===== src/rtl/pipeline_ctrl_pkg.sv =====
// rtl/pipeline_ctrl_pkg.sv - shared types, constants and match helper for pipeline hazard control
package pipeline_ctrl_pkg;

   typedef enum logic [1:0] {
      FWD_RF  = 2'b00,
      FWD_MEM = 2'b01,
      FWD_WB  = 2'b10
   } fwd_sel_t;

   typedef enum logic {
      RUN     = 1'b0,
      MD_BUSY = 1'b1
   } ctrl_state_t;

   localparam logic [4:0] REG_ZERO = 5'd0;

   // True when a writing producer targets a real register that a consumer reads
   function automatic logic reg_match(input logic we, input logic [4:0] rd, input logic [4:0] rs);
      return we && (rd != REG_ZERO) && (rd == rs);
   endfunction

endpackage


===== src/rtl/forwarding_unit.sv =====
// rtl/forwarding_unit.sv - EX operand bypass selection, MEM producer has priority over WB
module forwarding_unit
   import pipeline_ctrl_pkg::*;
(
   input  logic [4:0] rs1_ex_i,
   input  logic [4:0] rs2_ex_i,
   input  logic [4:0] rd_mem_i,
   input  logic [4:0] rd_wb_i,
   input  logic       we_mem_i,
   input  logic       we_wb_i,
   output logic [1:0] fwd_a_o,
   output logic [1:0] fwd_b_o
);

   // Youngest producer wins: MEM result is newer than WB data
   always_comb begin
      fwd_a_o = FWD_RF;
      fwd_b_o = FWD_RF;
      if (reg_match(we_mem_i, rd_mem_i, rs1_ex_i)) begin
         fwd_a_o = FWD_MEM;
      end else if (reg_match(we_wb_i, rd_wb_i, rs1_ex_i)) begin
         fwd_a_o = FWD_WB;
      end
      if (reg_match(we_mem_i, rd_mem_i, rs2_ex_i)) begin
         fwd_b_o = FWD_MEM;
      end else if (reg_match(we_wb_i, rd_wb_i, rs2_ex_i)) begin
         fwd_b_o = FWD_WB;
      end
   end

endmodule


===== src/rtl/hazard_control_unit.sv =====
// rtl/hazard_control_unit.sv - pipeline stall/flush/forward control with muldiv sequencing (FORWARDING_EN enables bypassing)
module hazard_control_unit
   import pipeline_ctrl_pkg::*;
#(
   parameter int MD_TIMEOUT = 64,
   parameter int CNT_W      = 16
) (
   input  logic             clk_i,
   input  logic             reset_i,
   input  logic [4:0]       rs1_DECODE,
   input  logic [4:0]       rs2_DECODE,
   input  logic [4:0]       rs1_EXECUTE,
   input  logic [4:0]       rs2_EXECUTE,
   input  logic [4:0]       Write_Register_EXECUTE,
   input  logic [4:0]       Write_Register_MEMORYACCESS,
   input  logic [4:0]       Write_Register_WRITEBACK,
   input  logic             RegWrite_EXECUTE,
   input  logic             RegWrite_MEMORYACCESS,
   input  logic             RegWrite_WRITEBACK,
   input  logic             MemRead_EXECUTE,
   input  logic             muldiv_EXECUTE,
   input  logic             muldiv_done_i,
   input  logic             branch_taken_MEMORYACCESS,
   output logic [1:0]       ForwardA,
   output logic [1:0]       ForwardB,
   output logic             stall_FETCH,
   output logic             stall_DECODE,
   output logic             stall_EXECUTE,
   output logic             bubble_EXECUTE,
   output logic             bubble_MEMORYACCESS,
   output logic             flush_DECODE,
   output logic             flush_EXECUTE,
   output logic             muldiv_start_o,
   output logic             muldiv_abort_o,
   output logic             md_timeout_o,
   output logic [CNT_W-1:0] stall_cnt_o
);

   localparam int TMO_W = $clog2(MD_TIMEOUT + 1);

   ctrl_state_t      state_q, state_d;
   logic [TMO_W-1:0] md_cnt_q, md_cnt_d;
   logic             md_timeout_q, md_timeout_d;
   logic [CNT_W-1:0] stall_cnt_q, stall_cnt_d;

   logic raw_hazard;
   logic stall_fe_c, stall_de_c, stall_ex_c, bubble_ex_c, bubble_mem_c;
   logic flush_de_c, flush_ex_c, start_c, abort_c;

`ifdef FORWARDING_EN
   forwarding_unit u_forwarding_unit (
      .rs1_ex_i (rs1_EXECUTE),
      .rs2_ex_i (rs2_EXECUTE),
      .rd_mem_i (Write_Register_MEMORYACCESS),
      .rd_wb_i  (Write_Register_WRITEBACK),
      .we_mem_i (RegWrite_MEMORYACCESS),
      .we_wb_i  (RegWrite_WRITEBACK),
      .fwd_a_o  (ForwardA),
      .fwd_b_o  (ForwardB)
   );

   // With bypassing only a load result is too late for the dependent instruction
   assign raw_hazard = MemRead_EXECUTE &&
                       (reg_match(RegWrite_EXECUTE, Write_Register_EXECUTE, rs1_DECODE) ||
                        reg_match(RegWrite_EXECUTE, Write_Register_EXECUTE, rs2_DECODE));
`else
   logic unused_fwd_inputs;

   assign ForwardA = FWD_RF;
   assign ForwardB = FWD_RF;

   // Without bypassing any EX or MEM producer blocks; WB is covered by register file write-through
   assign raw_hazard = reg_match(RegWrite_EXECUTE, Write_Register_EXECUTE, rs1_DECODE) ||
                       reg_match(RegWrite_EXECUTE, Write_Register_EXECUTE, rs2_DECODE) ||
                       reg_match(RegWrite_MEMORYACCESS, Write_Register_MEMORYACCESS, rs1_DECODE) ||
                       reg_match(RegWrite_MEMORYACCESS, Write_Register_MEMORYACCESS, rs2_DECODE);

   assign unused_fwd_inputs = ^{rs1_EXECUTE, rs2_EXECUTE, Write_Register_WRITEBACK,
                                RegWrite_WRITEBACK, MemRead_EXECUTE};
`endif

   // Next state and control outputs; branch flush outranks muldiv, which outranks data hazards
   always_comb begin
      state_d      = state_q;
      md_cnt_d     = md_cnt_q;
      md_timeout_d = md_timeout_q;
      stall_fe_c   = 1'b0;
      stall_de_c   = 1'b0;
      stall_ex_c   = 1'b0;
      bubble_ex_c  = 1'b0;
      bubble_mem_c = 1'b0;
      flush_de_c   = 1'b0;
      flush_ex_c   = 1'b0;
      start_c      = 1'b0;
      abort_c      = 1'b0;
      if (branch_taken_MEMORYACCESS) begin
         flush_de_c = 1'b1;
         flush_ex_c = 1'b1;
         if (state_q == MD_BUSY) begin
            abort_c = 1'b1;
            state_d = RUN;
         end
      end else if (state_q == MD_BUSY) begin
         if (muldiv_done_i) begin
            state_d = RUN;
         end else begin
            stall_fe_c   = 1'b1;
            stall_de_c   = 1'b1;
            stall_ex_c   = 1'b1;
            bubble_mem_c = 1'b1;
            // md_cnt_q counts completed busy cycles, so this is busy cycle MD_TIMEOUT
            if (md_cnt_q == TMO_W'(MD_TIMEOUT - 1)) begin
               md_timeout_d = 1'b1;
               abort_c      = 1'b1;
               state_d      = RUN;
            end else begin
               md_cnt_d = md_cnt_q + TMO_W'(1);
            end
         end
      end else begin
         if (muldiv_EXECUTE) begin
            start_c  = 1'b1;
            state_d  = MD_BUSY;
            md_cnt_d = '0;
         end
         if (raw_hazard) begin
            stall_fe_c  = 1'b1;
            stall_de_c  = 1'b1;
            bubble_ex_c = 1'b1;
         end
      end
   end

   // Pipeline controls are held inactive while reset is asserted
   always_comb begin
      stall_FETCH         = stall_fe_c   & ~reset_i;
      stall_DECODE        = stall_de_c   & ~reset_i;
      stall_EXECUTE       = stall_ex_c   & ~reset_i;
      bubble_EXECUTE      = bubble_ex_c  & ~reset_i;
      bubble_MEMORYACCESS = bubble_mem_c & ~reset_i;
      flush_DECODE        = flush_de_c   & ~reset_i;
      flush_EXECUTE       = flush_ex_c   & ~reset_i;
      muldiv_start_o      = start_c      & ~reset_i;
      muldiv_abort_o      = abort_c      & ~reset_i;
      md_timeout_o        = md_timeout_q;
      stall_cnt_o         = stall_cnt_q;
   end

   // Saturating count of cycles where decode is held
   always_comb begin
      stall_cnt_d = stall_cnt_q;
      if (stall_DECODE && (stall_cnt_q != '1)) begin
         stall_cnt_d = stall_cnt_q + CNT_W'(1);
      end
   end

   // State, timeout counter, sticky error and performance counter
   always_ff @(posedge clk_i or posedge reset_i) begin
      if (reset_i) begin
         state_q      <= RUN;
         md_cnt_q     <= '0;
         md_timeout_q <= 1'b0;
         stall_cnt_q  <= '0;
      end else begin
         state_q      <= state_d;
         md_cnt_q     <= md_cnt_d;
         md_timeout_q <= md_timeout_d;
         stall_cnt_q  <= stall_cnt_d;
      end
   end

endmodule


===== config.mk =====
export PLATFORM = ihp-sg13g2
export DESIGN_NAME = hazard_control_unit
export DESIGN_NICKNAME = d
export VERILOG_FILES = /design/src/rtl/pipeline_ctrl_pkg.sv /design/src/rtl/forwarding_unit.sv /design/src/rtl/hazard_control_unit.sv
export SDC_FILE = /design/constraint.sdc
export NUM_CORES = 1
export LEC_CHECK = 0
export ABC_AREA = 1
export BUFFER_PORTS_ARGS = -buffer_cell sg13g2_buf_2
export CAP_MARGIN = 20
export CORE_AREA = 20 20 114 117
export CTS_BUF_LIST = sg13g2_buf_2 sg13g2_buf_4 sg13g2_buf_8
export DETAILED_ROUTE_END_ITERATION = 10
export DIE_AREA = 0 0 134 137
export SYNTH_ARGS = -nofsm -noshare
export SYNTH_HDL_FRONTEND = slang
export SYNTH_SLANG_ARGS = --single-unit

===== constraint.sdc =====
create_clock -name clk_i -period 2.1 [get_ports clk_i]
set_input_delay 0.42 -clock clk_i [delete_from_list [all_inputs] [get_ports clk_i]]
set_output_delay 0.42 -clock clk_i [all_outputs]
set_load 0.005 [all_outputs]

==> results of run 1 <==
-- routing by layer --
| layer | part of all wire | global-route usage | vias to the layer above |
|---|---|---|---|
| Metal1 | - | - | 826 |
| Metal2 | 0.50 | 0.104 | 597 |
| Metal3 | 0.49 | 0.0815 | 12 |
| Metal4 | 0.0077 | 0 | 0 |
| Metal5 | 0 | 0 | - |
-- power by group through the flow --
stage	Combinational [mW]	Clock (mW)	Sequential, mW
3_5_place_dp	0.166	0	0.744
6_report	0.166	0.201	0.735
5_1_grt	0.190	0.232	0.739
3_3_place_gp	0.163	0	0.743
4_1_cts	0.169	0.211	0.735
2_1_floorplan	0.102	0	0.738
-- through the flow --
step / total power, mW / setup slack, ns / hold slack (ns) / std cells / util
after floorplan: 0.840 / 0.169 / 0.258 / 222 / -
after global placement: 0.906 / 0.263 / 0.267 / 274 / 0.410
after detailed placement: 0.910 / 0.254 / 0.271 / 274 / 0.410
after CTS: 1.12 / 0.226 / 0.287 / 282 / 0.421
after global routing: 1.16 / 0.0632 / 0.296 / 282 / 0.421
final: 1.10 / 0.225 / 0.286 / 282 / 0.421
-- worst min path at each step --
stage / to / depth (start not counted) / slack [ns]
2_1_floorplan: md_cnt_q[6]$_DFFE_PP0P_ / 1 / 0.26
3_3_place_gp: md_cnt_q[6]$_DFFE_PP0P_ / 1 / 0.27
3_5_place_dp: md_cnt_q[6]$_DFFE_PP0P_ / 1 / 0.27
4_1_cts: md_cnt_q[6]$_DFFE_PP0P_ / 1 / 0.29
5_1_grt: md_cnt_q[6]$_DFFE_PP0P_ / 1 / 0.30
6_report: md_cnt_q[6]$_DFFE_PP0P_ / 1 / 0.29
-- flip-flops by register name, indices dropped and copies added (netlist names) --
signal        cells
stall_cnt_o      16
md_cnt_q          7
md_timeout_o      1
state_q           1
-- layout by cell type (no fill, tap or decap) --
cell type  count
a21oi_1        9
nor2b_1        7
dfrbpq_1      25
and2_1         4
o21ai_1        6
nor3_2         3
xor2_1        11
nand2_1       41
xnor2_1       17
or3_1          1
buf_2         52
buf_4          5
inv_1         25
nand4_1        2
nand2_2       12
nand2b_1       4
buf_1         12
tielo          4
nand3_1       19
nor4_1         2
nand3b_1       1
nor2_1        16
nor3_1         4
-- cell type report --
| cell class | instances | area (um^2) | share of cell area |
|---|---|---|---|
| repair buffers | 64 | 559 | 0.157 |
| multi-input cells | 159 | 1550 | 0.434 |
| tie cells | 4 | 29.0 | 0.00813 |
| clock buffers | 5 | 72.6 | 0.0203 |
| inverters | 22 | 120 | 0.0335 |
| clock inverters | 3 | 16.3 | 0.00457 |
| flip-flops and latches | 25 | 1220 | 0.343 |
-- worst max-delay path, cell delays in order (launching register included) --
cell	delay, ns
dfrbpq_1	0.25
nand2_2	0.10
nor3_2	0.16
nand4_1	0.25
nor3_2	0.18
nand3_1	0.14
nor3_2	0.14
nand3_1	0.20
nand2_2	0.07
buf_1	0.17
nand2_2	0.07
nand2_1	0.03
-- kinds of logic (layout without fill, tap and decap cells) --
family,after synthesis,count (layout),synth area share
DFF,25,25,0.407
buffers and inverters,34,94,0.0748
xor gates and xnor gates,28,28,0.135
AOI/OAI and AO/OA,15,15,0.0453
and+or+nand+nor,116,116,0.335
other,1,4,0.00241
==> impl_metrics.toml, run 1 <==
[outcome]
status = "finished, final reports clean"

[global_route]
grt_use_total = 0.0459
grt_max_degree = 9
grt_pass1_wl_um = 9400
grt_pass1_vias = 1598
grt_overflow_total = 0
antenna_found_initial = 0

[clock_tree]
ctsHoldBuffers = 0
cts_sinks = 25
cts_max_level = 2
cts_root_buffer = "buf_4"
cts_tree = "done"
path_clk_slew_ns = 0.05
clk_latency_ns = 0.20
cts.repair.resized = 0
postCtsSetupBuffers = 0
clk_path_buf_depth = 2
numCtsBuffers = 5

[timing]
maxSlewViolCount = 0
worst-slew-pin-transition_ns = 0.239
fin_crit_sh = 0.893
hold_viol = 0
fanout_violations = 0
setup_viol = 0
final.setup.tns_ns = 0
layout_min_cycle_time_ns = 1.87
slew_headroom = 0.905
fin_worst_skew_ns = 0.00240
rsz0062_at_grt = "no"
fmax_ghz = 0.533

[yosys]
synth.area.top_cells = "dfrbpq_1 41%, nand2_1 9.9%, xnor2_1 8.2%, nand3_1 5.7%, xor2_1 5.3%"
synth_commonest_cells = "41 x nand2_1, 25 x dfrbpq_1, 22 x inv_1, 19 x nand3_1, 17 x xnor2_1"
syn_avg_cell_area_um2 = 13.7
netlist_instances = 219
synth.most_common_cell = "nand2_1"
synthesis.area_mm2 = 0.00301
ys_ff_latch = 25
yosys.area.top_type = "dfrbpq_1"
synth_seq_area_share = 0.407
ys_types = 23
ys.flop_type = "dfrbpq_1"
synth_top_cell_area_share = 0.407
yosys_warnings = 1

[routing]
wl_metal2_um = 2860
drt_iter0_markers = 77
first_pass_iters = 4
wl_um = 5740
wl_metal4_um = 44
ant_nets = 0
route.vias.total = 1435
drc_errors = 0
vias_per_cell = 5.09
post_drt_wl_per_cell_um = 20.4
metal3_length_um = 2840

[pwr]
power_density_mw_per_mm2 = 309
ir_worst_vdd_mv = 2.26
cellLeakagePower_nw = 316
comb_power_share = 0.151
p_int_mw = 0.878
power_frac_clock = 0.183
swShare = 0.204
seqPwrFrac = 0.667
p_sw_mw = 0.225

[setup_path]
critical_path_arrival_ns = 1.96
crit-reg2reg-launch = "stall_cnt_o[0]$_DFFE_PP0P_"
critPathMaxFanout = 5
end_kind = "flip-flop"
cp-startpoint = "stall_cnt_o[0]$_DFFE_PP0P_"
worstSetupEndpoint = "stall_cnt_o[6]$_DFFE_PP0P_"
setup.worst_path.class = "flip-flop to flip-flop"
r2r_slack_ns = 0.23
reg2reg_depth = 11
crit_path_start_kind = "flip-flop"
rr_endpoint = "stall_cnt_o[6]$_DFFE_PP0P_"
required_ns = 2.18

[run]
maxCapViolCount = 0

[die]
nWellTaps = 0
io_pins = 74
core_area_mm2 = 0.00849
initial_core_util = 0.354
die_area_mm2 = 0.0184
rows = 24
die_y_um = 137
die_width_um = 134

[min_path]
hold_start = "md_cnt_q[6]$_DFFE_PP0P_"
min_path_type = "flip-flop to flip-flop"

[placement]
placed_area_mm2 = 0.00348
io_buffers = 52
routabilityCongestion = 0.591
dp_hpwl_um = 4760

[layout]
nFillCells = 562
nNetsFinal = 325
diodes = 0
drive_above_1_share = 0.255
design_area_mm2 = 0.00357
area_growth_pct = 18.8
(Power assumes the default switching activity.)
==> inputs of run 2 (changes only) <==
--- a/config.mk
+++ b/config.mk
@@ -12,6 +12,8 @@
 export CTS_BUF_LIST = sg13g2_buf_2 sg13g2_buf_4 sg13g2_buf_8
 export DETAILED_ROUTE_END_ITERATION = 10
 export DIE_AREA = 0 0 134 137
+export PLACE_DENSITY_LB_ADDON = 0.3
+export REMOVE_ABC_BUFFERS = 1
 export SYNTH_ARGS = -nofsm -noshare
 export SYNTH_HDL_FRONTEND = slang
 export SYNTH_SLANG_ARGS = --single-unit
==> run 2 against run 1 <==
  * Final area up 0.30%
  * Maximum frequency up 5.3%
  * Clock skew down 0.00093 ns
  * Critical endpoint is now stall_cnt_o[0]$_DFFE_PP0P_
  * Clock power down 4%
  * Flip-flop and latch count unchanged
  * Count of clock-buffer cells in the layout unchanged
  * Power down 0.90%
  * Worst setup slack better by 0.094 ns
  * Via count down 0.21%
  * Die area unchanged
  * Highest routed layer unchanged
==> impl_metrics.toml, run 2 (synthesized netlist as in run 1, its figures left out) <==
[setup_path]
critical_path_arrival_ns = 1.86
crit_path_start_kind = "flip-flop"
reg2reg_depth = 11
crit_slowest_cell = "dfrbpq_1"
slowest_delay_ns = 0.25
setup.worst_path.class = "flip-flop to flip-flop"
crit-reg2reg-launch = "stall_cnt_o[0]$_DFFE_PP0P_"
path_cells = "nand2_2 -> nor3_2 -> nand4_1 -> nor3_2 -> nand3_1 -> nor3_2 -> nand3_1 -> buf_1 -> buf_1 -> nand3_1 -> nand2_1"
cp-startpoint = "stall_cnt_o[0]$_DFFE_PP0P_"
worstSetupEndpoint = "stall_cnt_o[0]$_DFFE_PP0P_"
r2r_slack_ns = 0.32
end_kind = "flip-flop"
critPathMaxFanout = 8
rr_endpoint = "stall_cnt_o[0]$_DFFE_PP0P_"
required_ns = 2.17

[placement]
dp_hpwl_um = 4930
io_buffers = 52
routabilityCongestion = 0.518
place_inst = 275

[pwr]
cellLeakagePower_nw = 321
swShare = 0.196
ir_worst_vdd_mv = 1.93
p_sw_mw = 0.215
p_int_mw = 0.878
seqPwrFrac = 0.670
comb_power_share = 0.154
power_frac_clock = 0.176
power_density_mw_per_mm2 = 305

[die]
io_pins = 74
nWellTaps = 0
die_area_mm2 = 0.0184
rows = 24
die_width_um = 134
initial_core_util = 0.354
die_y_um = 137
core_area_mm2 = 0.00849

[global_route]
grt_pass1_wl_um = 9180
grt_use_total = 0.0445
antenna_found_initial = 0
grt_overflow_total = 0
grt_pass1_vias = 1489
grt_max_degree = 9

[clock_tree]
numCtsBuffers = 5
clk_path_buf_depth = 2
path_clk_slew_ns = 0.05
ctsHoldBuffers = 0
cts_max_level = 2
cts.repair.resized = 0
cts_sinks = 25
cts_root_buffer = "buf_4"
cts_tree = "done"
postCtsSetupBuffers = 0
clk_latency_ns = 0.19

[layout]
layout_common_cells = "54 x buf_2, 41 x nand2_1, 25 x inv_1, 25 x dfrbpq_1, 19 x nand3_1"
nNetsFinal = 326
seqCellArea_mm2 = 0.00122
nFillCells = 549
multi_input_area_mm2 = 0.00155
largest_reg_flops = 16
diodes = 0
mostFrequentLayoutCell = "buf_2"
area_growth_pct = 19.1
final_util = 0.422
layoutNonFillerInstCount = 283
drive_above_1_share = 0.261

[timing]
layout_min_cycle_time_ns = 1.78
fmax_ghz = 0.561
slew_headroom = 0.905
worst-slew-pin-transition_ns = 0.237
fanout_violations = 0
rsz0062_at_grt = "no"
maxSlewViolCount = 0
fin_worst_skew_ns = 0.00147
fin_crit_sh = 0.848
hold_viol = 0
setup_viol = 0
final.setup.tns_ns = 0

[routing]
post_drt_wl_per_cell_um = 20.6
drc_errors = 0
metal3_length_um = 2540
wl_metal2_um = 3170
wl_um = 5830
wl_metal4_um = 110
route.vias.total = 1432
first_pass_iters = 4
ant_nets = 0
drt_iter0_markers = 73
vias_per_cell = 5.06

[run]
maxCapViolCount = 0

[outcome]
status = "finished, final reports clean"

[min_path]
min_path_type = "flip-flop to flip-flop"
[run 2: cell types whose count changed in the layout (fill, tap and decap cells not counted), sizes merged]
cell,previous run,this run
buf,69,70
[run 2: power by group through the flow]
stage                     sequential, mW  clock [mW]  combinational, mW
after detailed placement           0.742           0              0.171
after floorplan                    0.739           0             0.0962
after global routing               0.736       0.215              0.193
after global placement             0.741           0              0.166
after CTS                          0.734       0.202              0.172
final                              0.733       0.192              0.168
[run 2: layout make-up]
| cell class | count | area share |
|---|---|---|
| clock inverter | 3 | 0.00456 |
| multi-input combinational | 159 | 0.433 |
| sequential | 25 | 0.342 |
| inverter | 22 | 0.0334 |
| timing repair buffer | 65 | 0.159 |
| clock buffer | 5 | 0.0203 |
| tie | 4 | 0.00811 |
[run 2: critical path: cells and delay by family, from the launching register on]
kind,cells,cell delay [ns]
DFF,1,0.25
buffers and inverters,2,0.33
and+or+nand+nor,9,1.09
[run 2: worst min path at each step]
stage | slack, ns | cells after the start | from | to
global placement | 0.27 | 1 | md_cnt_q[6]$_DFFE_PP0P_ | md_cnt_q[6]$_DFFE_PP0P_
floorplan | 0.26 | 1 | md_cnt_q[6]$_DFFE_PP0P_ | md_cnt_q[6]$_DFFE_PP0P_
global route | 0.30 | 1 | md_cnt_q[6]$_DFFE_PP0P_ | md_cnt_q[6]$_DFFE_PP0P_
detailed placement | 0.27 | 1 | md_cnt_q[6]$_DFFE_PP0P_ | md_cnt_q[6]$_DFFE_PP0P_
CTS | 0.29 | 1 | md_cnt_q[6]$_DFFE_PP0P_ | md_cnt_q[6]$_DFFE_PP0P_
finish | 0.28 | 1 | md_timeout_o$_DFFE_PP0P_ | md_timeout_o$_DFFE_PP0P_
[run 2: metrics by stage]
step / power (mW) / hold slack (ns) / setup WS [ns] / cell area [um^2]
floorplan: 0.836 / 0.258 / 0.130 / 2920
global placement: 0.908 / 0.272 / 0.298 / 3490
detailed placement: 0.913 / 0.274 / 0.299 / 3490
CTS: 1.11 / 0.289 / 0.302 / 3580
global route: 1.15 / 0.299 / 0.123 / 3580
finish: 1.09 / 0.284 / 0.319 / 3580
[run 2: metal layers]
layer / vias to the layer above / global-route usage / part of all wire
Metal1: 827 / - / -
Metal2: 584 / 0.113 / 0.54
Metal3: 21 / 0.0696 / 0.44
Metal4: 0 / 0 / 0.019
Metal5: - / 0 / 0
==> inputs of run 3 (changes only) <==
==> constraint.sdc (replaced) <==
create_clock -name clk_i -period 1.6 [get_ports clk_i]
set_input_delay 0.32 -clock clk_i [delete_from_list [all_inputs] [get_ports clk_i]]
set_output_delay 0.32 -clock clk_i [all_outputs]
set_load 0.005 [all_outputs]
==> run 3 against run 2 <==
  * Die area is the same
  * Clock skew grew 0.0025 ns
  * Flip-flop and latch count is the same
  * Worst setup slack lost 0.21 ns
  * Register-to-register slack lost 0.18 ns
  * Core utilization grew 1.8 points
  * First-iteration DRC count shrank 26%
  * Sequential share of layout area shrank 1.3 points
  * Routed wire length grew 2.4%
  * Critical path depth is the same
  * Non-clock buffer count grew 13
  * Final cell count grew 4.6%
  * Critical path type is now flip-flop to output port
  * Largest cell class unchanged
  * Largest power group unchanged
==> impl_metrics.toml, run 3 (synthesized netlist as in run 1, its figures left out) <==
[outcome]
status = "finished, final reports clean"

[routing]
drt_iter0_markers = 54
wl_um = 5960
first_pass_iters = 4
ant_nets = 0
route.vias.total = 1459
vias_per_cell = 4.93
post_drt_wl_per_cell_um = 20.1
drc_errors = 0

[timing]
hold_viol = 0
fmax_ghz = 0.670
layout_min_cycle_time_ns = 1.49
slew_headroom = 0.900
fin_crit_sh = 0.933
fin_worst_skew_ns = 0.00392
fanout_violations = 0
final.setup.tns_ns = 0
worst-slew-pin-transition_ns = 0.251
maxSlewViolCount = 0
setup_viol = 0

[layout]
final_util = 0.440
largest_reg_flops = 16
design_area_mm2 = 0.00373
layout_common_cells = "56 x buf_2, 38 x nand2_1, 25 x inv_1"
drive_above_1_share = 0.291
area_growth_pct = 24.2
mostFrequentLayoutCell = "buf_2"
nNetsFinal = 339
nFillCells = 550
diodes = 0

[setup_path]
setup.worst_path.class = "flip-flop to output port"
cp-startpoint = "md_cnt_q[1]$_DFFE_PP0P_"
critical_path.top_delay_family = "simple AND/OR/NAND/NOR gates"
crit_path_start_kind = "flip-flop"
crit_slowest_cell = "dfrbpq_1"
critical_path_buf_inv_count = 3
slowest_delay_ns = 0.20
path_cells = "nand2_2 -> nor2_2 -> inv_1 -> nor2_1 -> inv_1 -> nor2_2 -> nand2_2 -> nor2_2 -> nand2_2 -> o21ai_1 -> buf_2"
critPathMaxFanout = 3
required_ns = 1.28
critical_path_arrival_ns = 1.17
crit-reg2reg-launch = "stall_cnt_o[1]$_DFFE_PP0P_"
end_kind = "output port"

[pwr]
ir_worst_vdd_mv = 3.73
comb_power_share = 0.177
power_density_mw_per_mm2 = 393
cellLeakagePower_nw = 309
swShare = 0.205
p_int_mw = 1.17
seqPwrFrac = 0.644
p_sw_mw = 0.302
power_frac_clock = 0.180

[global_route]
grt_overflow_total = 0
grt_max_degree = 9
grt_use_total = 0.0456
antenna_found_initial = 0
grt_pass1_vias = 1572
grt_pass1_wl_um = 9510

[clock_tree]
clk_path_buf_depth = 2
cts_tree = "done"
numCtsBuffers = 5
cts_root_buffer = "buf_4"
cts_max_level = 2
path_clk_slew_ns = 0.05
clk_latency_ns = 0.19
cts_sinks = 25

[placement]
routabilityCongestion = 0.519
io_buffers = 52
dp_hpwl_um = 4970
placed_area_mm2 = 0.00359

[die]
io_pins = 74
die_area_mm2 = 0.0184
nWellTaps = 0
die_y_um = 137
core_area_mm2 = 0.00849
initial_core_util = 0.354
die_width_um = 134
rows = 24

[min_path]
hold_start = "md_timeout_o$_DFFE_PP0P_"
min_path_type = "flip-flop to flip-flop"

[run]
maxCapViolCount = 0
==> run 3: path summary, 6_finish.rpt <==
kind                       slack [ns]  cells past startpoint                           to
setup reg to reg                 0.14                     11   stall_cnt_o[2]$_DFFE_PP0P_
hold reg to reg                  0.28                      1     md_timeout_o$_DFFE_PP0P_
setup / recovery                 0.11                     11               muldiv_abort_o
min in group asynchronous        0.56                      3      md_cnt_q[0]$_DFFE_PP0P_
hold / removal                   0.28                      1     md_timeout_o$_DFFE_PP0P_
max in group asynchronous        0.57                      5  stall_cnt_o[14]$_DFFE_PP0P_
==> run 3: what timing repair did <==
action / CTS / global route
endpoints found under the setup margin: 0 / 10
resized for setup: 0 / 11
hold buffers: 0 / 0
setup buffers: 0 / 3
==> run 3: power groups by stage <==
stage | combinational [mW] | sequential [mW] | clock, mW
after floorplan | 0.126 | 0.970 | 0
after global placement | 0.254 | 0.953 | 0
after detailed placement | 0.261 | 0.955 | 0
after CTS | 0.262 | 0.943 | 0.272
after global routing | 0.299 | 0.950 | 0.293
final | 0.259 | 0.945 | 0.264
==> run 3: cell type report <==
type                    instances  area (um^2)  area share
repair buffers                 78          699       0.187
tie cells                       4         29.0     0.00777
clock buffers                   5         72.6      0.0194
clock inverters                 3         16.3     0.00437
multi-input cells             159         1570       0.421
flip-flops and latches         25         1230       0.328
inverters                      22          120      0.0321
==> run 3: metrics by stage <==
stage / cells / hold slack, ns / setup slack, ns / total power, mW
after global routing: 296 / 0.301 / -0.0182 / 1.54
after detailed placement: 285 / 0.268 / 0.0966 / 1.22
after floorplan: 210 / 0.258 / -0.370 / 1.10
after CTS: 293 / 0.282 / 0.00204 / 1.48
after global placement: 285 / 0.269 / 0.103 / 1.21
final: 296 / 0.284 / 0.107 / 1.47
==> run 3: routing by layer <==
metal	share of wire	GRT usage	routed length, um
Metal2	0.57	0.113	3380
Metal3	0.43	0.0739	2570
Metal4	0.0030	0	18
Metal5	0	0	0
